This run uses the IHP SG13G2 PDK with a modified .lib file. The gates' delay, capacitance and power values were changed, so the results differ from those of the original IHP SG13G2. The other PDK files (.lef, .gds, wire RC) are unchanged.

File: config.mk
export PLATFORM = ihp-sg13g2
export DESIGN_NAME = piso_serializer
export DESIGN_NICKNAME = d
export VERILOG_FILES = /design/src/rtl/piso_pkg.sv /design/src/rtl/piso_bit_counter.sv /design/src/rtl/piso_serializer.sv
export SDC_FILE = /design/constraint.sdc
export NUM_CORES = 1
export LEC_CHECK = 0
export ABC_AREA = 1
export ABC_CLOCK_PERIOD_IN_PS = 1300
export BUFFER_PORTS_ARGS = -buffer_cell sg13g2_buf_2
export CORE_AREA = 24 24 87 90
export CTS_CLUSTER_SIZE = 4
export DETAILED_ROUTE_END_ITERATION = 8
export DIE_AREA = 0 0 111 114
export LIB_FILES = /design/modified/sg13g2_stdcell_typ_1p20V_25C.lib
export PLACE_DENSITY = 0.64
export REMOVE_ABC_BUFFERS = 1
export SYNTH_ARGS = -nofsm -noshare
export SYNTH_HDL_FRONTEND = slang
export SYNTH_SLANG_ARGS = --single-unit
File: constraint.sdc
create_clock -name clk -period 1.3 [get_ports clk]
set_input_delay 0.195 -clock clk [delete_from_list [all_inputs] [get_ports clk]]
set_output_delay 0.195 -clock clk [all_outputs]
set_load 0.01 [all_outputs]
File: src/rtl/piso_pkg.sv
// Shared types and constants for the parallel-in / serial-out read-out path.
// Latency: n/a (declarations only).
// Backpressure: n/a (declarations only).
package piso_pkg;

  // Serializer control states.
  typedef enum logic [1:0] {
    IDLE  = 2'd0,
    SHIFT = 2'd1,
    DONE  = 2'd2
  } state_t;

  // Level driven on the serial line whenever no data bit is being sent.
  localparam logic IDLE_LEVEL = 1'b1;

  // Width of the bit counter that indexes a WIDTH-bit word.
  function automatic int cnt_w(input int width);
    return $clog2(width);
  endfunction

endpackage

File: src/rtl/piso_bit_counter.sv
// Loadable down-counter with enable and zero flag; tracks bits left in a word.
// Latency: load/decrement visible one cycle after the enabling edge.
// Backpressure: none; holds its value whenever en=0 and load=0.
//
// Ports:
//   clk, rst_n : clock, synchronous active-low reset (clears to 0)
//   load       : load load_val on this edge (wins over en)
//   load_val   : value to load
//   en         : decrement on this edge (saturates at 0)
//   zero       : counter currently reads 0
module piso_bit_counter #(
  parameter int W = 3
) (
  input  logic         clk,
  input  logic         rst_n,
  input  logic         load,
  input  logic [W-1:0] load_val,
  input  logic         en,
  output logic         zero
);

  logic [W-1:0] cnt_q;
  logic [W-1:0] cnt_d;

  always_comb begin
    cnt_d = cnt_q;
    if (load) begin
      cnt_d = load_val;
    end else if (en && (cnt_q != '0)) begin
      cnt_d = cnt_q - W'(1);
    end
  end

  always_ff @(posedge clk) begin
    if (!rst_n) begin
      cnt_q <= '0;
    end else begin
      cnt_q <= cnt_d;
    end
  end

  assign zero = (cnt_q == '0);

endmodule

File: src/rtl/piso_serializer.sv
// Parallel-in / serial-out serializer: one word per load handshake, shifted out at ser_en rate.
// Latency: first bit on ser_out the cycle after the handshake; word period WIDTH+2 with ser_en high.
// Backpressure: load_ready only in IDLE; load_valid outside IDLE is ignored, ser_en=0 freezes the bit.
//
// Ports:
//   clk, rst_n            : clock, synchronous active-low reset
//   load_valid/load_ready : parallel load handshake, load_data captured on valid & ready
//   ser_en                : bit-rate enable, current bit consumed on a SHIFT cycle with ser_en=1
//   ser_out/ser_out_n     : registered complementary serial pair, idle level 1 / 0
//   frame                 : high while data bits are on ser_out
//   done                  : one-cycle pulse after the last bit is consumed
module piso_serializer
  import piso_pkg::*;
#(
  parameter int WIDTH     = 8,
  parameter bit LSB_FIRST = 1'b0
) (
  input  logic             clk,
  input  logic             rst_n,
  input  logic             load_valid,
  output logic             load_ready,
  input  logic [WIDTH-1:0] load_data,
  input  logic             ser_en,
  output logic             ser_out,
  output logic             ser_out_n,
  output logic             frame,
  output logic             done
);

  localparam int CW = cnt_w(WIDTH);

  state_t           state_q, state_d;
  logic [WIDTH-1:0] shreg_q, shreg_d;
  logic             ser_out_q, ser_out_d;
  logic             ser_out_n_q, ser_out_n_d;
  logic             frame_q, frame_d;
  logic             done_q, done_d;

  logic             cnt_load;
  logic             cnt_en;
  logic             cnt_zero;

  piso_bit_counter #(
    .W (CW)
  ) u_cnt (
    .clk      (clk),
    .rst_n    (rst_n),
    .load     (cnt_load),
    .load_val (CW'(WIDTH - 1)),
    .en       (cnt_en),
    .zero     (cnt_zero)
  );

  always_comb begin
    state_d  = state_q;
    shreg_d  = shreg_q;
    cnt_load = 1'b0;
    cnt_en   = 1'b0;

    case (state_q)
      IDLE: begin
        if (load_valid) begin
          shreg_d  = load_data;
          cnt_load = 1'b1;
          state_d  = SHIFT;
        end
      end
      SHIFT: begin
        if (ser_en) begin
          if (cnt_zero) begin
            state_d = DONE;
          end else begin
            cnt_en  = 1'b1;
            // Move the next bit toward the output end; vacated bit fills with 0.
            shreg_d = LSB_FIRST ? (shreg_q >> 1) : (shreg_q << 1);
          end
        end
      end
      DONE: begin
        state_d = IDLE;
      end
      default: begin
        state_d = IDLE;
      end
    endcase

    // Outputs are computed from the next state/next shift value so that the
    // registered pair presents exactly what the new state requires, with no
    // combinational path from inputs to the pins.
    if (state_d == SHIFT) begin
      ser_out_d = LSB_FIRST ? shreg_d[0] : shreg_d[WIDTH-1];
    end else begin
      ser_out_d = IDLE_LEVEL;
    end
    ser_out_n_d = ~ser_out_d;
    frame_d     = (state_d == SHIFT);
    done_d      = (state_d == DONE);
  end

  always_ff @(posedge clk) begin
    if (!rst_n) begin
      state_q     <= IDLE;
      shreg_q     <= '0;
      ser_out_q   <= IDLE_LEVEL;
      ser_out_n_q <= ~IDLE_LEVEL;
      frame_q     <= 1'b0;
      done_q      <= 1'b0;
    end else begin
      state_q     <= state_d;
      shreg_q     <= shreg_d;
      ser_out_q   <= ser_out_d;
      ser_out_n_q <= ser_out_n_d;
      frame_q     <= frame_d;
      done_q      <= done_d;
    end
  end

  assign load_ready = (state_q == IDLE);
  assign ser_out    = ser_out_q;
  assign ser_out_n  = ser_out_n_q;
  assign frame      = frame_q;
  assign done       = done_q;

endmodule
File: ihp-sg13g2_excerpts/config.mk
# Excerpt of ihp-sg13g2/config.mk
# A value set with ?= is a default, which the design's own settings replace.
export DONT_USE_CELLS += \
sg13g2_lgcp_1 \
sg13g2_sighold \
sg13g2_slgcp_1 \
sg13g2_dfrbp_2
export CORE_MARGIN ?= 17.5
export PLACE_DENSITY ?= 0.65
export MIN_ROUTING_LAYER    ?= Metal2
export MAX_ROUTING_LAYER    ?= Metal5
File: ihp-sg13g2_excerpts/tech.lef
# Excerpt of ihp-sg13g2/lef/sg13g2_tech.lef
LAYER Metal1
  TYPE ROUTING ;
  DIRECTION HORIZONTAL ;
  PITCH 0.42 ;
  WIDTH 0.16 ;
END Metal1
LAYER Metal2
  TYPE ROUTING ;
  DIRECTION VERTICAL ;
  PITCH 0.48 ;
  WIDTH 0.20 ;
END Metal2
LAYER Metal3
  TYPE ROUTING ;
  DIRECTION HORIZONTAL ;
  PITCH 0.42 ;
  WIDTH 0.20 ;
END Metal3
LAYER Metal4
  TYPE ROUTING ;
  DIRECTION VERTICAL ;
  PITCH 0.48 ;
  WIDTH 0.20 ;
END Metal4
LAYER Metal5
  TYPE ROUTING ;
  DIRECTION HORIZONTAL ;
  PITCH 0.42 ;
  WIDTH 0.20 ;
END Metal5
# Excerpt of ihp-sg13g2/lef/sg13g2_stdcell.lef
SITE CoreSite
  CLASS CORE ;
  SIZE 0.48 BY 3.78 ;
END CoreSite
File: ihp-sg13g2_excerpts/setRC.tcl
# Excerpt of ihp-sg13g2/setRC.tcl
# Resistance in kohm and capacitance in pF, per um of wire. Final timing uses extracted values instead.
set_layer_rc -layer Metal2 -resistance 2.53519E-03 -capacitance 1.69121E-04
set_layer_rc -layer Metal3 -resistance 1.54329E-03 -capacitance 1.82832E-04
set_layer_rc -layer Metal4 -resistance 6.31424E-04 -capacitance 1.66454E-04
set_layer_rc -layer Metal5 -resistance 6.84051E-04 -capacitance 8.57431E-05
set_wire_rc -signal -resistance 2.07259E-03 -capacitance 1.73072E-04
set_wire_rc -clock -resistance 2.48603E-03 -capacitance 1.44812E-04
File: ihp-sg13g2_excerpts/modified/cells.lib
/* Modified .lib (not the original IHP SG13G2 values) */
/* Excerpt of the modified library that the flow read. It holds, for a selection of cell families,
   the type with the most instances after synthesis of the first run. Some cells of the worst setup
   path after synthesis of the first run are included. Delay tables are given for some arcs of that
   path, cut to the rows and columns near its slews and loads. The other tables are samples, cut to
   their first index points. Other cells, attributes and tables are omitted. */
/* /design/modified/sg13g2_stdcell_typ_1p20V_25C.lib (modified) */
library (sg13g2_stdcell_typ_1p20V_25C) {
  delay_model : table_lookup;
  capacitive_load_unit (1,pf);
  leakage_power_unit : "1pW";
  time_unit : "1ns";
  voltage_unit : "1V";
  input_threshold_pct_fall : 50;
  input_threshold_pct_rise : 50;
  nom_voltage : 1.2;
  output_threshold_pct_fall : 50;
  output_threshold_pct_rise : 50;
  slew_lower_threshold_pct_fall : 20;
  slew_lower_threshold_pct_rise : 20;
  slew_upper_threshold_pct_fall : 80;
  slew_upper_threshold_pct_rise : 80;
  power_lut_template (POWER_7x7ds1) {
    variable_1 : input_transition_time;
    variable_2 : total_output_net_capacitance;
  }
  lu_table_template (TIMING_DELAY_7x7ds1) {
    variable_1 : input_net_transition;
    variable_2 : total_output_net_capacitance;
  }
  power_lut_template (passive_POWER_7x1ds1) {
    variable_1 : input_transition_time;
  }
  cell (sg13g2_a21oi_1) {
    area : 9.072;
    cell_leakage_power : 101.885;
    pin (Y) {
      direction : "output";
      function : "!((A1*A2)+B1)";
      max_capacitance : 0.3;
      timing () {
        related_pin : "A1";
        timing_sense : negative_unate;
        timing_type : combinational;
        cell_rise (TIMING_DELAY_7x7ds1) {
          index_1 ("0.0186, 0.0966");
          index_2 ("0.001, 0.0234, 0.039");
          values ( \
            "0.0525394, 0.200147, 0.300984", \
            "0.0813655, 0.236501, 0.337813" \
          );
        }
      }
      internal_power () {
        related_pin : "B1";
        rise_power (POWER_7x7ds1) {
          index_1 ("0.0186, 0.0966, 0.174");
          index_2 ("0.001, 0.0234");
          values ( \
            "0.00255754, 0.00306783", \
            "0.00248975, 0.00278401", \
            "0.00266538, 0.00269671" \
          );
        }
      }
    }
    pin (A1) {
      direction : "input";
      capacitance : 0.00340573;
      rise_capacitance : 0.00337409;
      fall_capacitance : 0.00343737;
    }
    pin (A2) {
      direction : "input";
      capacitance : 0.00344592;
      rise_capacitance : 0.00349828;
      fall_capacitance : 0.00339357;
    }
    pin (B1) {
      direction : "input";
      capacitance : 0.00325247;
      rise_capacitance : 0.00333214;
      fall_capacitance : 0.0031728;
    }
  }
  cell (sg13g2_buf_1) {
    area : 7.2576;
    cell_leakage_power : 191.952;
    pin (X) {
      direction : "output";
      function : "A";
      max_capacitance : 0.3;
      timing () {
        related_pin : "A";
        timing_sense : positive_unate;
        timing_type : combinational;
        cell_rise (TIMING_DELAY_7x7ds1) {
          index_1 ("0.0186, 0.0966");
          index_2 ("0.001, 0.0234, 0.039");
          values ( \
            "0.0482099, 0.111856, 0.154124", \
            "0.0804851, 0.144751, 0.187089" \
          );
        }
      }
    }
    pin (A) {
      direction : "input";
      capacitance : 0.00201442;
      rise_capacitance : 0.00204053;
      fall_capacitance : 0.0019883;
    }
  }
  cell (sg13g2_dfrbpq_1) {
    area : 48.9888;
    cell_leakage_power : 638.145;
    pin (Q) {
      direction : "output";
      function : "IQ";
      max_capacitance : 0.3;
      timing () {
        related_pin : "CLK";
        timing_sense : non_unate;
        timing_type : rising_edge;
        cell_fall (TIMING_DELAY_7x7ds1) {
          index_1 ("0.0186, 0.0966");
          index_2 ("0.0234, 0.039");
          values ( \
            "0.240486, 0.280291", \
            "0.283881, 0.323843" \
          );
        }
      }
    }
    pin (CLK) {
      direction : "input";
      capacitance : 0.00238192;
      rise_capacitance : 0.00255364;
      fall_capacitance : 0.00218159;
      internal_power () {
        rise_power (passive_POWER_7x1ds1) {
          index_1 ("0.0186, 0.0966");
          values ( \
            "0.0142504, 0.013752" \
          );
        }
      }
    }
    pin (D) {
      direction : "input";
      capacitance : 0.00122087;
      rise_capacitance : 0.0012122;
      fall_capacitance : 0.00122956;
    }
    pin (RESET_B) {
      direction : "input";
      capacitance : 0.00437453;
      rise_capacitance : 0.00438307;
      fall_capacitance : 0.00436741;
    }
    ff (IQ,IQN) {
      clear : "RESET_B'";
      clocked_on : "CLK";
      next_state : "D";
    }
  }
  cell (sg13g2_inv_1) {
    area : 5.4432;
    cell_leakage_power : 79.384;
    pin (Y) {
      direction : "output";
      function : "!(A)";
      max_capacitance : 0.3;
      timing () {
        related_pin : "A";
        timing_sense : negative_unate;
        timing_type : combinational;
        cell_fall (TIMING_DELAY_7x7ds1) {
          index_1 ("0.0186, 0.0966, 0.174");
          index_2 ("0.001, 0.0234");
          values ( \
            "0.0240594, 0.0872993", \
            "0.0480179, 0.142598", \
            "0.0609922, 0.183793" \
          );
        }
      }
    }
    pin (A) {
      direction : "input";
      capacitance : 0.00346961;
      rise_capacitance : 0.00353223;
      fall_capacitance : 0.00340701;
    }
  }
  cell (sg13g2_nand2_1) {
    area : 7.2576;
    cell_leakage_power : 74.746;
    pin (Y) {
      direction : "output";
      function : "!(A*B)";
      max_capacitance : 0.3;
      timing () {
        related_pin : "A";
        timing_sense : negative_unate;
        timing_type : combinational;
        cell_rise (TIMING_DELAY_7x7ds1) {
          index_1 ("0.0186, 0.0966");
          index_2 ("0.001, 0.0234");
          values ( \
            "0.0258985, 0.0990207", \
            "0.0498244, 0.147645" \
          );
        }
      }
      internal_power () {
        related_pin : "B";
        rise_power (POWER_7x7ds1) {
          index_1 ("0.0186, 0.0966, 0.174");
          index_2 ("0.001, 0.0234, 0.039");
          values ( \
            "0.00289641, 0.00311548, 0.00307883", \
            "0.00266989, 0.00291335, 0.00292106", \
            "0.00284264, 0.00282178, 0.00287688" \
          );
        }
      }
    }
    pin (A) {
      direction : "input";
      capacitance : 0.00251076;
      rise_capacitance : 0.00254705;
      fall_capacitance : 0.00247447;
    }
    pin (B) {
      direction : "input";
      capacitance : 0.00259096;
      rise_capacitance : 0.00269355;
      fall_capacitance : 0.00248837;
    }
  }
  cell (sg13g2_nand2_2) {
    area : 10.8864;
    pin (Y) {
      direction : "output";
      function : "!(A*B)";
      max_capacitance : 0.6;
      timing () {
        related_pin : "A";
        timing_sense : negative_unate;
        timing_type : combinational;
        cell_fall (TIMING_DELAY_7x7ds1) {
          index_1 ("0.0966, 0.174");
          index_2 ("0.001, 0.0468");
          values ( \
            "0.0554772, 0.193669", \
            "0.0689237, 0.234661" \
          );
        }
      }
    }
    pin (A) {
      direction : "input";
      capacitance : 0.00486471;
      rise_capacitance : 0.00494527;
      fall_capacitance : 0.00478416;
    }
    pin (B) {
      direction : "input";
      capacitance : 0.00497042;
      rise_capacitance : 0.00517851;
      fall_capacitance : 0.00476234;
    }
  }
  cell (sg13g2_nand2b_1) {
    area : 9.072;
    pin (Y) {
      direction : "output";
      function : "!(!A_N*B)";
      max_capacitance : 0.3;
      timing () {
        related_pin : "B";
        timing_sense : negative_unate;
        timing_type : combinational;
        cell_fall (TIMING_DELAY_7x7ds1) {
          index_1 ("0.0186, 0.0966");
          index_2 ("0.001, 0.0234, 0.039");
          values ( \
            "0.0431552, 0.151057, 0.223967", \
            "0.0697328, 0.191481, 0.265446" \
          );
        }
      }
    }
    pin (A_N) {
      direction : "input";
      capacitance : 0.0019507;
      rise_capacitance : 0.00197673;
      fall_capacitance : 0.00192467;
    }
    pin (B) {
      direction : "input";
      capacitance : 0.00263207;
      rise_capacitance : 0.00273503;
      fall_capacitance : 0.00252912;
    }
  }
  cell (sg13g2_nand3_1) {
    area : 9.072;
    pin (Y) {
      direction : "output";
      function : "!(A*B*C)";
      max_capacitance : 0.3;
      timing () {
        related_pin : "C";
        timing_sense : negative_unate;
        timing_type : combinational;
        cell_rise (TIMING_DELAY_7x7ds1) {
          index_1 ("0.0186, 0.0966, 0.174");
          index_2 ("0.001, 0.0234");
          values ( \
            "0.0357807, 0.109319", \
            "0.0703991, 0.159135", \
            "0.0903789, 0.199726" \
          );
        }
      }
    }
    pin (A) {
      direction : "input";
      capacitance : 0.0025054;
      rise_capacitance : 0.00253669;
      fall_capacitance : 0.00247411;
    }
    pin (B) {
      direction : "input";
      capacitance : 0.00261826;
      rise_capacitance : 0.00270997;
      fall_capacitance : 0.00252654;
    }
    pin (C) {
      direction : "input";
      capacitance : 0.00259188;
      rise_capacitance : 0.00269722;
      fall_capacitance : 0.00248654;
    }
  }
  cell (sg13g2_nor2_2) {
    area : 10.8864;
    cell_leakage_power : 265.378;
    pin (Y) {
      direction : "output";
      function : "!(A+B)";
      max_capacitance : 0.3;
      timing () {
        related_pin : "A";
        timing_sense : negative_unate;
        timing_type : combinational;
        cell_rise (TIMING_DELAY_7x7ds1) {
          index_1 ("0.0966, 0.174");
          index_2 ("0.001, 0.0234, 0.039");
          values ( \
            "0.0865648, 0.188919, 0.25261", \
            "0.102935, 0.221807, 0.289214" \
          );
        }
      }
    }
    pin (A) {
      direction : "input";
      capacitance : 0.00766038;
      rise_capacitance : 0.00760003;
      fall_capacitance : 0.00772073;
    }
    pin (B) {
      direction : "input";
      capacitance : 0.0073977;
      rise_capacitance : 0.00759148;
      fall_capacitance : 0.00720391;
    }
  }
  cell (sg13g2_tiehi) {
    area : 7.2576;
    cell_leakage_power : 64.4534;
    pin (L_HI) {
      direction : "output";
      function : "1";
    }
  }
}
# results with the modified .lib
# Yosys cells after proc, flatten, opt, wreduce, memory -nomap -nowiden
# Cells that the tools add are included.
[word_totals] out_inout_bits=5 register_bits=17 inputBits=12
[classes] muxes=16 addsub=1 bitwise=1 n_reduce_logical=7 eq_ne=6
[ops] op="$mux W8" n=3
[ops] op="$pmux W8 S2" n=1
[ops] op="$mux W1" n=6
[ops] op="$mux W2" n=3
[ops] op="$mux W3" n=2
[ops] op="$ne A2 B2 Y1 const B" n=3
[ops] op="$eq A2 B1 Y1 const B" n=2
[ops] op="$pmux W2 S2" n=1
[ops] op="$reduce_and A4 Y1" n=1
[ops] op="$reduce_bool A2 Y1" n=2
[ops] op="$logic_not A3 Y1" n=1
[ops] op="$reduce_bool A3 Y1" n=1
[ops] op="$sub A3 B1 Y3 const B" n=1
[ops] op="$eq A2 B2 Y1 const B" n=1
[ops] op="$logic_not A2 Y1" n=1
[ops] op="$logic_and A1 B1 Y1" n=1
[ops] op="$not A1 Y1" n=1

# Longest topological paths before layout
# Gate-level depths: netlist of the first run.
[depth] word_depth=7 depth_mapped=8

# By module
# Synthesis of the first run repeated with hierarchy kept, for this count alone.
[hier_totals] hier_cells=114 hier_area_um2=1522.3
[modules_own_cells] module="piso_serializer" cells_each=81 instances=1 seq_area_each_um2=587.9 area_each_um2=1150.3
[modules_own_cells] module="piso_bit_counter" cells_each=33 instances=1 seq_area_each_um2=147.0 area_each_um2=372.0

# Least setup slack after synthesis of the first run
# No wires, ideal clock.
[synth_path] path_kind="flip-flop to flip-flop" start="reg done (netlist name)" end="reg ser_out_n_q, in the netlist ser_out_n" path_slack_ps=330 required_time_ps=1164 path_buffers=0 stages_incl_launch_ff=9 arrival_ps=834 setup_ps=136 cell_sequence="dfrbpq_1 -> nor2_2 -> nand2_2 -> inv_4 -> nand2_1 -> nand2_1 -> nand2b_1 -> nand3_1 -> inv_1"
[synth_lines] element="end signal: assignment" line_no="piso_serializer.sv:105" rtl="ser_out_n_q <= ~IDLE_LEVEL;"
[synth_lines] element="end signal: assignment" line_no="piso_serializer.sv:112" rtl="ser_out_n_q <= ser_out_n_d;"
[synth_lines] element="end: declaration" line_no="piso_serializer.sv:35" rtl="logic ser_out_n_q, ser_out_n_d;"

# Use of the excerpt's cells after synthesis of the first run
[synth_cell_usage] lib_cell="nand2_1" n=24 area_um2=174.2
[synth_cell_usage] lib_cell="dfrbpq_1" n=15 area_um2=734.8
[synth_cell_usage] lib_cell="nand3_1" n=14 area_um2=127.0
[synth_cell_usage] lib_cell="inv_1" n=13 area_um2=70.8
[synth_cell_usage] lib_cell="a21oi_1" n=12 area_um2=108.9
[synth_cell_usage] lib_cell="nand2b_1" n=5 area_um2=45.4
[synth_cell_usage] lib_cell="nand2_2" n=4 area_um2=43.5
[synth_cell_usage] lib_cell="buf_1" n=2 area_um2=14.5
[synth_cell_usage] lib_cell="nor2_2" n=1 area_um2=10.9
[synth_cell_usage] lib_cell="tiehi" n=1 area_um2=7.3
[synth_cell_usage] lib_cell="types not in the excerpt (7)" n=14 area_um2=145.2
[synth_cell_usage] lib_cell="all cells" n=105 area_um2=1482.4

# Cell delays on the worst setup path before layout of the first run
# No wires, ideal clock.
[synth_launch] path_kind="flip-flop to flip-flop" launch_clk_at_ns=0.0000
[synth_path_arcs] lib_cell="dfrbpq_1" arc="CLK to Q" edges="rise to fall" input_slew_ns=0.0000 load_pF=0.0276 arc_delay_ns=0.2409
[synth_path_arcs] lib_cell="nor2_2" arc="A to Y" edges="fall to rise" input_slew_ns=0.1050 load_pF=0.0150 arc_delay_ns=0.1532
[synth_path_arcs] lib_cell="nand2_2" arc="A to Y" edges="rise to fall" input_slew_ns=0.1234 load_pF=0.0153 arc_delay_ns=0.1064
[synth_path_arcs] lib_cell="inv_4" arc="A to Y" edges="fall to rise" input_slew_ns=0.0837 load_pF=0.0286 arc_delay_ns=0.0676
[synth_path_arcs] lib_cell="nand2_1" arc="A to Y" edges="rise to fall" input_slew_ns=0.0570 load_pF=0.0025 arc_delay_ns=0.0549
[synth_path_arcs] lib_cell="nand2_1" arc="A to Y" edges="fall to rise" input_slew_ns=0.0390 load_pF=0.0027 arc_delay_ns=0.0383
[synth_path_arcs] lib_cell="nand2b_1" arc="B to Y" edges="rise to fall" input_slew_ns=0.0304 load_pF=0.0059 arc_delay_ns=0.0711
[synth_path_arcs] lib_cell="nand3_1" arc="C to Y" edges="fall to rise" input_slew_ns=0.0566 load_pF=0.0047 arc_delay_ns=0.0662
[synth_path_arcs] lib_cell="inv_1" arc="A to Y" edges="rise to fall" input_slew_ns=0.0534 load_pF=0.0012 arc_delay_ns=0.0355
[synth_capture] arrival_ns=0.8342 required_time_ns=1.1641 path_slack_ns=0.3299

# results with the modified .lib
==> impl_summary.log, run 1 <==
INFO  metric warnings_synthesis = 1
INFO  metric tapcell.inserted = 0
INFO  metric result_of_the_run = finished, final reports clean
INFO  metric routed-via-count = approximately 740
INFO  metric synth-compound-area-share = 7.34%
INFO  metric grt_start_max_net_pins = 9
INFO  metric crit_path_top_delay_cell = dfrbpq_1
INFO  metric cts_buffers = 5
INFO  metric drt_iter0_drc = 34
INFO  metric finalWirelength = between 2 and 3 mm
INFO  metric synth_sequential_area_ratio = 49.6%
INFO  metric cts_tree = done
INFO  metric floorplan.rows = 16
INFO  metric antenna_found_initial = 0
INFO  metric slew_headroom = around 93%
INFO  metric cts_post_setup_buffers_inserted = 0
INFO  metric globalRoute.totalOverflow = 0
INFO  metric crit_path_max_fanout = 8
INFO  metric path_common_cell = nand2_1
INFO  metric critical-path-max-stage-delay = 260 ps
INFO  metric total_die_area = approximately 0.013 sq mm
INFO  metric finalNetCount = between 150 and 200
INFO  metric clk_path_buf_depth = 2
INFO  metric diode_count = 0
INFO  metric tightest_slew = 183 ps
INFO  metric synthesis.instances = between 100 and 150
INFO  metric setup.worst_path.class = reg2reg
INFO  metric timing.critical_path.buf_inv = 3
INFO  metric worstPathRequired = 1320 ps
INFO  metric fp.dieH = 114 um
INFO  metric start_util = between 30% and 40%
INFO  metric track_usage = 3.29%
INFO  metric floorplan.die.width = around 110 um
INFO  metric postCtsHoldBufs = 0
INFO  metric synth.top_cells.by_area = dfrbpq_1 (50%), nand2_1 (12%), nand3_1 (8.6%)
INFO  metric seq_area = ~730 sq um
INFO  metric crit_path_end_kind = flop
INFO  metric grt_first_pass_wirelength = 4.52 mm
INFO  metric area_delta_synth_final = 21.7%
INFO  metric ant_nets = 0
INFO  metric timing.critical_path.from_type = flop
INFO  metric vias_in_the_first_global_route = 778
INFO  metric setup_viol = 0
INFO  metric grt_setup_unrepaired = no
INFO  metric total_of_max_cap_violations = 0
INFO  metric ios = 17
INFO  metric clock_sinks = 15
INFO  metric dp_hpwl = 2.14 mm
INFO  metric fill_cells = between 200 and 250
INFO  metric power_density = slightly above 700 mW/mm^2
INFO  metric cts.root.buffer_cell = buf_2
INFO  metric vdd.ir_drop.worst = 0.00690 V
INFO  metric finalHoldViolations = 0
INFO  metric worst_slack = approximately 170 ps
INFO  metric clk_latency = between 150 and 200 ps
INFO  metric area_share_of_the_leading_cell_type_in_the_synthesized_netlist = 49.6%
INFO  metric timing_max_transition_violations_final = 0
INFO  metric yosys_register_bits = 15
INFO  metric cellLeakagePower = about 150 nW
INFO  metric skew = between 4 and 5 ps
INFO  metric routed_wire_length_per_instance = between 15 and 20 um
INFO  metric tns = 0 ps
INFO  metric yosys.area_share.xor_xnor = 0%
INFO  metric post-route-drc-count = 0
INFO  metric number_of_max_fanout_violations_in_the_final_report = 0
INFO  metric pre_cts_ws = about 180 ps
INFO  metric synth_comb_area_leader = simple AND/OR/NAND/NOR gates
INFO  metric post_synth.cell_area_avg = about 14 sq um
INFO  metric port-buffer-count = 16
INFO  metric share_of_cells_above_drive_strength_1 = about a fifth
INFO  metric cts_resized = 0
INFO  metric design.core.area = 0.00380 sq mm
INFO  metric crit_chain = nor2_2 > nand2_2 > inv_4 > buf_1 > nand2_1 > nand2_1 > inv_1 > a21oi_1
INFO  metric place_congestion = between 0.5 and 0.6
INFO  metric cp_top_family = simple AND/OR/NAND/NOR gates
INFO  metric final.period_utilization = ~87%
INFO  metric cts_max_level = 2
INFO  metric synth-simple-area-share = between 30% and 40%
INFO  metric post_drt_via_cell_ratio = about 5.1
INFO  metric synth_top_area_cell = dfrbpq_1
INFO  metric placed_cell_area = around 0.0017 sq mm
INFO  metric syn_area = 0.00148 sq mm
INFO  metric clk_pin_slew_worst_paths = 40 ps
INFO  metric muxShareOfSynthArea = 0%
INFO  metric min-delay-path-class = in2reg
INFO  metric finalWorstPathRequiredPeriod = about 1100 ps
INFO  metric final_cell_area = 0.00180 sq mm
INFO  metric synth.lib_cells_used.distinct = 17
INFO  metric critPathArrivalTime = ~1200 ps
INFO  metric router_iterations_before_antenna_repair = 4
INFO  metric multiInputGateArea = 595 sq um
INFO  metric max_freq = 888 MHz
==> synth_stat cells <==
master	number
nand2_1	24
nand3_1	14
nand4_1	6
inv_2	2
inv_1	13
nor2_1	1
tiehi	1
nand2b_1	5
buf_4	1
buf_2	1
inv_4	2
nor2_2	1
buf_1	2
a21oi_1	12
nand3b_1	1
nand2_2	4
dfrbpq_1	15
==> metrics by stage <==
step	utilization (%)	total power, mW	instances	hold slack, ps
floorplan	-	1.02	115	311
global placement	46.0	1.09	139	331
detailed placement	46.0	1.10	139	339
CTS	47.4	1.31	145	224
global route	47.4	1.35	145	228
finish	47.4	1.30	145	224
==> layout by cell type (no fill, tap or decap) <==
cell type and count:
nand2_1 24, buf_2 22, dfrbpq_1 15, tiehi 15, nand3_1 14, inv_1 13, a21oi_1 12, buf_1 8
nand4_1 6, nand2b_1 5, nand2_2 4, inv_2 2, inv_4 2, nor2_2 1, nand3b_1 1, nor2_1 1
==> layout make-up <==
cell class              count  area share, %
flip-flops and latches     15           40.7
clock buffers               6           3.02
inverters                  17           5.94
multi-input cells          68           33.0
tie cells                  15           6.04
repair buffers             24           11.3
==> cells by family (layout without fill, tap and decap cells) <==
| kind of cell | after synthesis | in the layout |
|---|---|---|
| buffers and inverters | 21 | 47 |
| AND/OR/NAND/NOR | 56 | 56 |
| flip-flops | 15 | 15 |
| AO/OA/AOI/OAI | 12 | 12 |
| other | 1 | 15 |
==> path summary, 6_finish.rpt <==
check / startpoint / endpoint / slack (ps) / cells after the start
hold / removal: load_data[0] / shreg_q[0] / 220 / 3
hold reg to reg: u_cnt.cnt_q[2] / u_cnt.cnt_q[2] / 350 / 2
setup reg to reg: done / shreg_q[3] / 170 / 8
setup / recovery: done / shreg_q[3] / 170 / 8
==> per-layer routing <==
metal / global-route usage (%) / up-vias / wire length (um)
Metal5: 0 / - / 0
Metal2: 7.75 / 321 / 1300
Metal1: - / 413 / -
Metal3: 5.68 / 2 / 1360
Metal4: 0 / 0 / 6
==> worst min-delay path, cell delays in order <==
cell	delay, ps
buf_2	50
nand2_1	40
a21oi_1	60
==> power by group <==
group | internal [mW] | switching [mW]
combinational | 0.0960 | 0.0963
clock | 0.122 | 0.0920
sequential | 0.878 | 0.0162
total | 1.10 | 0.205
==> registers in the layout, indices dropped and copies added (netlist names) <==
signal       cells
ser_out          1
ser_out_n        1
done             1
frame            1
u_cnt.cnt_q      3
shreg_q          8
No activity file was read; power rests on OpenSTA's default activity.
==> run 2, diff against run 1 <==
PLACE_DENSITY = default   (was 0.64)
# results with the modified .lib
==> run 2 against run 1 <==
  * Flip-flop and latch count unchanged
  * Critical path depth up 1
  * Clock power up 3%
  * Critical endpoint is now ser_out_n
  * Largest cell class unchanged
==> impl_summary.log, run 2 (same netlist as run 1, synthesis figures left out) <==
INFO  metric design.core.area = 0.00380 sq mm (unchanged)
INFO  metric power_density = 726 mW/mm^2 (+0.69%)
INFO  metric timing_max_transition_violations_final = 0 (unchanged)
INFO  metric final.period_utilization = 86.8% (+0.11 points)
INFO  metric grt_setup_unrepaired = no
INFO  metric finalNetCount = 158 (unchanged)
INFO  metric post_drt_via_cell_ratio = 5.20 (+2.4%)
INFO  metric drt_iter0_drc = 79 (+130%)
INFO  metric net-switching-power = 0.214 mW (+4.7%)
INFO  metric vias_in_the_first_global_route = 761 (-2.2%)
INFO  metric hold_path_startpoint = load_data[0]
INFO  metric area_delta_synth_final = 21.8%
INFO  metric clk_path_buf_depth = 2 (unchanged)
INFO  metric post-route-drc-count = 0 (unchanged)
INFO  metric seq_area = 735 sq um (unchanged)
INFO  metric clock_sinks = 15 (unchanged)
INFO  metric setup_viol = 0 (unchanged)
INFO  metric total_of_max_cap_violations = 0 (unchanged)
INFO  metric max_flop_register = shreg_q
INFO  metric holdPathStages = 3 (unchanged)
INFO  metric clk_latency = 180 ps (about the same)
INFO  metric cts.root.buffer_cell = buf_2
INFO  metric postCtsHoldBufs = 0 (unchanged)
INFO  metric crit_path_max_fanout = 8 (unchanged)
INFO  metric grt_first_pass_wirelength = 4.51 mm (-0.15%)
INFO  metric power_report.internal_total = 1.10 mW (about the same)
INFO  metric number_of_max_fanout_violations_in_the_final_report = 0 (unchanged)
INFO  metric critPathArrivalTime = 1160 ps (about the same)
INFO  metric ios = 17 (unchanged)
INFO  metric routed_wire_length_per_instance = 19.5 um (+6.4%)
INFO  metric diode_count = 0 (unchanged)
INFO  metric floorplan.rows = 16 (unchanged)
INFO  metric crit_chain = inv_2 > nand2_2 > inv_4 > buf_1 > nand2_1 > nand2b_1 > nand2_2 > nand3_1 > inv_1
INFO  metric worstPathRequired = 1330 ps (about the same)
INFO  metric layout_common_cells = nand2_1 (24), buf_2 (23), dfrbpq_1 (15), tiehi (15), nand3_1 (14)
INFO  metric path_common_cell = nand2_2
INFO  metric fraction_of_power_spent_switching_nets = 16.3% (+0.61 points)
INFO  metric cts_buffers = 5 (unchanged)
INFO  metric finalHoldViolations = 0 (unchanged)
INFO  metric fill_cells = 254 (+2.4%)
INFO  metric min_to = shreg_q[0]
INFO  metric vdd.ir_drop.worst = 0.00515 V (-25%)
INFO  metric share_of_cells_above_drive_strength_1 = 22.1% (+0.69 points)
INFO  metric track_usage = 3.42% (+0.12 points)
INFO  metric cts_max_level = 2 (unchanged)
INFO  metric critical-path-max-stage-delay = 260 ps (about the same)
INFO  metric min-delay-path-class = in2reg
INFO  metric setup.worst_path.class = reg2reg
INFO  metric skew = 10.6 ps (+5.78 ps)
INFO  metric result_of_the_run = finished, final reports clean
INFO  metric p_clk_share = 16.9% (+0.4 points)
INFO  metric crit_path_end_kind = flop
INFO  metric port-buffer-count = 16 (unchanged)
INFO  metric sequentialPowerShare = 68.2% (-0.6 points)
INFO  metric tightest_slew = 148 ps (-34.9 ps)
INFO  metric routed-via-count = 754 (+2.4%)
INFO  metric tns = 0 ps (unchanged)
INFO  metric largest_register_ffs = 8 (unchanged)
INFO  metric post_route_total_power = 1.31 mW (+0.79%)
INFO  metric total_die_area = 0.0127 sq mm (unchanged)
INFO  metric floorplan.die.width = 111 um (unchanged)
INFO  metric start_util = 39.0% (unchanged)
INFO  metric slew_headroom = 94.1% (+1.4 points)
INFO  metric cts_post_setup_buffers_inserted = 0 (unchanged)
INFO  metric regToRegStartpoint = done
INFO  metric crit_path_top_delay_cell = dfrbpq_1
INFO  metric r2r_cells = 9 (+1)
INFO  metric tapcell.inserted = 0 (unchanged)
INFO  metric cellLeakagePower = 144 nW (-1.4%)
INFO  metric layout_commonest_cell = nand2_1
INFO  metric multiInputGateArea = 595 sq um (unchanged)
INFO  metric max_freq = 886 MHz (-0.13%)
INFO  metric cts_tree = done
INFO  metric reg_top3 = shreg_q: 8 flops, u_cnt.cnt_q: 3 flops
INFO  metric ant_nets = 0 (unchanged)
INFO  metric combPwrFrac = 15.0% (+0.2 points)
INFO  metric place_congestion = 0.504 (-1.4%)
INFO  metric fp.dieH = 114 um (unchanged)
INFO  metric finalWirelength = 2.83 mm (+6.4%)
INFO  metric dp_hpwl = 2.28 mm (+6.3%)
INFO  metric antenna_found_initial = 0 (unchanged)
INFO  metric r2r_end = ser_out_n
INFO  metric rrSetupSlack = 170 ps (about the same)
INFO  metric globalRoute.totalOverflow = 0 (unchanged)
INFO  metric timing.critical_path.from_type = flop
INFO  metric cts_resized = 0 (unchanged)
INFO  metric finalWorstPathRequiredPeriod = 1130 ps (+1.48 ps)
INFO  metric clk_pin_slew_worst_paths = 50 ps (about the same)
INFO  metric grt_start_max_net_pins = 9 (unchanged)
INFO  metric router_iterations_before_antenna_repair = 4 (unchanged)
[run 2: cell type report]
| class | instances | area share [%] |
|---|---|---|
| Timing Repair Buffer | 24 | 11.4 |
| Sequential cell | 15 | 40.7 |
| Tie cell | 15 | 6.03 |
| Multi-Input combinational cell | 68 | 33.0 |
| Inverter | 17 | 5.93 |
| Clock buffer | 6 | 3.02 |
[run 2: through the flow]
step                hold WS (ps)  util [%]  instance area [sq um]  std cells  setup slack, ps
finish                       218      47.5                   1810        145              172
floorplan                    311         -                   1550        115              199
detailed placement           330      46.0                   1750        139              206
CTS                          207      47.5                   1810        145              172
global route                 208      47.5                   1810        145             61.7
global placement             328      46.0                   1750        139              248
[run 2: power by group through the flow]
stage | logic, mW | clock network, mW | registers (mW)
after detailed placement | 0.195 | 0 | 0.904
after floorplan | 0.120 | 0 | 0.904
after CTS | 0.197 | 0.229 | 0.894
after global placement | 0.189 | 0 | 0.903
after global routing | 0.222 | 0.243 | 0.896
final | 0.196 | 0.221 | 0.894
[run 2: per-layer routing]
metal / GRT usage, % / wire, um
Metal4: 0 / 54
Metal3: 5.60 / 1380
Metal2: 8.45 / 1390
Metal5: 0 / 0
[run 2: worst max-delay path, delay by kind of cell (launching register included)]
| family | cells | cell delay [ps] |
|---|---|---|
| buffers and inverters | 4 | 280 |
| and+or+nand+nor | 5 | 440 |
| DFF | 1 | 260 |
[run 2: how the worst max path moves through the flow]
stage                    from              to  slack (ps)  cells after the start
3_5_place_dp             done       ser_out_n         210                      9
2_1_floorplan  u_cnt.cnt_q[0]  u_cnt.cnt_q[2]         200                      7
6_report                 done       ser_out_n         170                      9
5_1_grt        u_cnt.cnt_q[0]       ser_out_n          60                      8
4_1_cts                  done       ser_out_n         170                      9
3_3_place_gp             done       ser_out_n         250                      9
==> run 3, diff against run 2 <==
PLACE_DENSITY = 0.68   (was default)
# results with the modified .lib
==> run 3 against run 2 <==
  * Clock power fell by 3%
  * Wire length fell by 7.5%
  * Non-clock buffer count fell by 1
  * Worst setup slack got worse by 20 ps
  * Critical path depth fell by 1
  * Sequential power barely moved
  * Power fell by 0.64%
  * Design area fell by 0.40%
  * Utilization fell by 0.19 points
==> impl_summary.log, run 3 (same netlist as run 1, synthesis figures left out) <==
INFO  metric dp_hpwl = 2.12 mm (-6.9%)
INFO  metric largest_register_ffs = 8 (unchanged)
INFO  metric area_delta_synth_final = 21.3%
INFO  metric floorplan.rows = 16 (unchanged)
INFO  metric final_cell_area = 0.00180 sq mm (-0.40%)
INFO  metric placed_cell_area = 0.00174 sq mm (-0.41%)
INFO  metric routed_wire_length_per_instance = 18.2 um (-6.8%)
INFO  metric clk_pin_slew_worst_paths = 50 ps (about the same)
INFO  metric postCtsHoldBufs = 0 (unchanged)
INFO  metric dpl.cell_count = 138 (-0.72%)
INFO  metric timing_max_transition_violations_final = 0 (unchanged)
INFO  metric cellLeakagePower = 143 nW (-0.46%)
INFO  metric tightest_slew = 194 ps (+46.5 ps)
INFO  metric antenna_found_initial = 0 (unchanged)
INFO  metric diode_count = 0 (unchanged)
INFO  metric worstPathRequired = 1320 ps (about the same)
INFO  metric share_of_cells_above_drive_strength_1 = 22.2% (+0.15 points)
INFO  metric result_of_the_run = finished, final reports clean
INFO  metric setup.worst_path.class = reg2reg
INFO  metric post-route-drc-count = 0 (unchanged)
INFO  metric finalWorstPathRequiredPeriod = 1150 ps (+20.2 ps)
INFO  metric router_iterations_before_antenna_repair = 4 (unchanged)
INFO  metric vias_in_the_first_global_route = 770 (+1.2%)
INFO  metric fp.dieH = 114 um (unchanged)
INFO  metric total_of_max_cap_violations = 0 (unchanged)
INFO  metric drt_iter0_drc = 53 (-33%)
INFO  metric cts_resized = 0 (unchanged)
INFO  metric timing.critical_path.from_type = flop
INFO  metric floorplan.die.width = 111 um (unchanged)
INFO  metric fin_cells = 144 (-0.69%)
INFO  metric min-delay-path-class = in2reg
INFO  metric final.period_utilization = 88.3% (+1.6 points)
INFO  metric finalHoldViolations = 0 (unchanged)
INFO  metric post_drt_via_cell_ratio = 5.07 (-2.5%)
INFO  metric ant_nets = 0 (unchanged)
INFO  metric max_flop_register = shreg_q
INFO  metric fill_cells = 258 (+1.6%)
INFO  metric start_util = 39.0% (unchanged)
INFO  metric reg_top3 = shreg_q: 8 flops, u_cnt.cnt_q: 3 flops
INFO  metric cts_tree = done
INFO  metric cts_buffers = 5 (unchanged)
INFO  metric routed-via-count = 730 (-3.2%)
INFO  metric crit_path_end_kind = flop
INFO  metric power_density = 724 mW/mm^2 (-0.24%)
INFO  metric grt_start_max_net_pins = 9 (unchanged)
INFO  metric tns = 0 ps (unchanged)
INFO  metric layout_commonest_cell = nand2_1
INFO  metric vdd.ir_drop.worst = 0.00429 V (-17%)
INFO  metric total_die_area = 0.0127 sq mm (unchanged)
INFO  metric finalNetCount = 157 (-0.63%)
INFO  metric design.core.area = 0.00380 sq mm (unchanged)
INFO  metric clk_latency = 170 ps (about the same)
INFO  metric setup_viol = 0 (unchanged)
INFO  metric tapcell.inserted = 0 (unchanged)
INFO  metric crit_path_max_fanout = 8 (unchanged)
INFO  metric cts.root.buffer_cell = buf_2
INFO  metric critPathArrivalTime = 1170 ps (about the same)
INFO  metric globalRoute.totalOverflow = 0 (unchanged)
INFO  metric cts_max_level = 2 (unchanged)
INFO  metric ios = 17 (unchanged)
INFO  metric layout_common_cells = nand2_1 (24), buf_2 (23), dfrbpq_1 (15), tiehi (15), nand3_1 (14)
INFO  metric skew = 11.8 ps (+1.20 ps)
INFO  metric clock_sinks = 15 (unchanged)
INFO  metric grt_setup_unrepaired = no
INFO  metric track_usage = 3.24% (-0.18 points)
INFO  metric slew_headroom = 92.2% (-1.9 points)
INFO  metric grt_first_pass_wirelength = 4.36 mm (-3.3%)
INFO  metric number_of_max_fanout_violations_in_the_final_report = 0 (unchanged)
INFO  metric cts_post_setup_buffers_inserted = 0 (unchanged)
INFO  metric port-buffer-count = 16 (unchanged)
INFO  metric finalWirelength = 2.62 mm (-7.5%)
INFO  metric clk_path_buf_depth = 2 (unchanged)
INFO  metric place_congestion = 0.522 (+3.6%)
INFO  metric max_freq = 871 MHz (-1.8%)
[run 3: cell count changes in the layout (fill, tap and decap cells not counted), sizes merged]
| cell | previous run | this run |
|---|---|---|
| buf | 30 | 29 |
[run 3: cell type report]
type / count / area [sq um] / area share, %
inverters: 17 / 107 / 5.95
repair buffers: 23 / 198 / 11.0
multi-input cells: 68 / 595 / 33.1
clock buffers: 6 / 54.4 / 3.03
flip-flops and latches: 15 / 735 / 40.9
tie cells: 15 / 109 / 6.05
[run 3: metal layers]
metal	vias up	track usage, %	wire, um
Metal1	411	-	-
Metal2	306	7.21	1190
Metal3	13	5.88	1390
Metal4	0	0	40
Metal5	-	0	0
[run 3: report_power, final]
| part | switching [mW] | internal (mW) |
|---|---|---|
| Sequential | 0.0160 | 0.878 |
| Combinational | 0.0974 | 0.0959 |
| Clock | 0.0933 | 0.122 |
| Total | 0.207 | 1.10 |
[run 3: final timing paths]
kind / slack, ps / endpoint / cells past startpoint / start
max reg2reg: 150 / shreg_q[2] / 8 / done
max: 150 / shreg_q[2] / 8 / done
min reg2reg: 350 / u_cnt.cnt_q[2] / 2 / u_cnt.cnt_q[2]
min: 230 / u_cnt.cnt_q[2] / 3 / rst_n
[run 3: worst max-delay path: stages, from the launching register on]
cell and delay, ps:
dfrbpq_1 250, nor2_2 120, nand2_2 150, inv_4 60, buf_1 150, nand2_1 90, nand2_1 60, inv_1 50
a21oi_1 70
[run 3: stage by stage]
step | hold slack, ps | total power, mW | util (%) | worst slack [ps]
6_report | 229 | 1.30 | 47.3 | 152
5_1_grt | 204 | 1.36 | 47.3 | 47.1
4_1_cts | 221 | 1.32 | 47.3 | 137
3_5_place_dp | 342 | 1.10 | 45.8 | 154
3_3_place_gp | 329 | 1.09 | 45.8 | 225
2_1_floorplan | 311 | 1.02 | - | 199
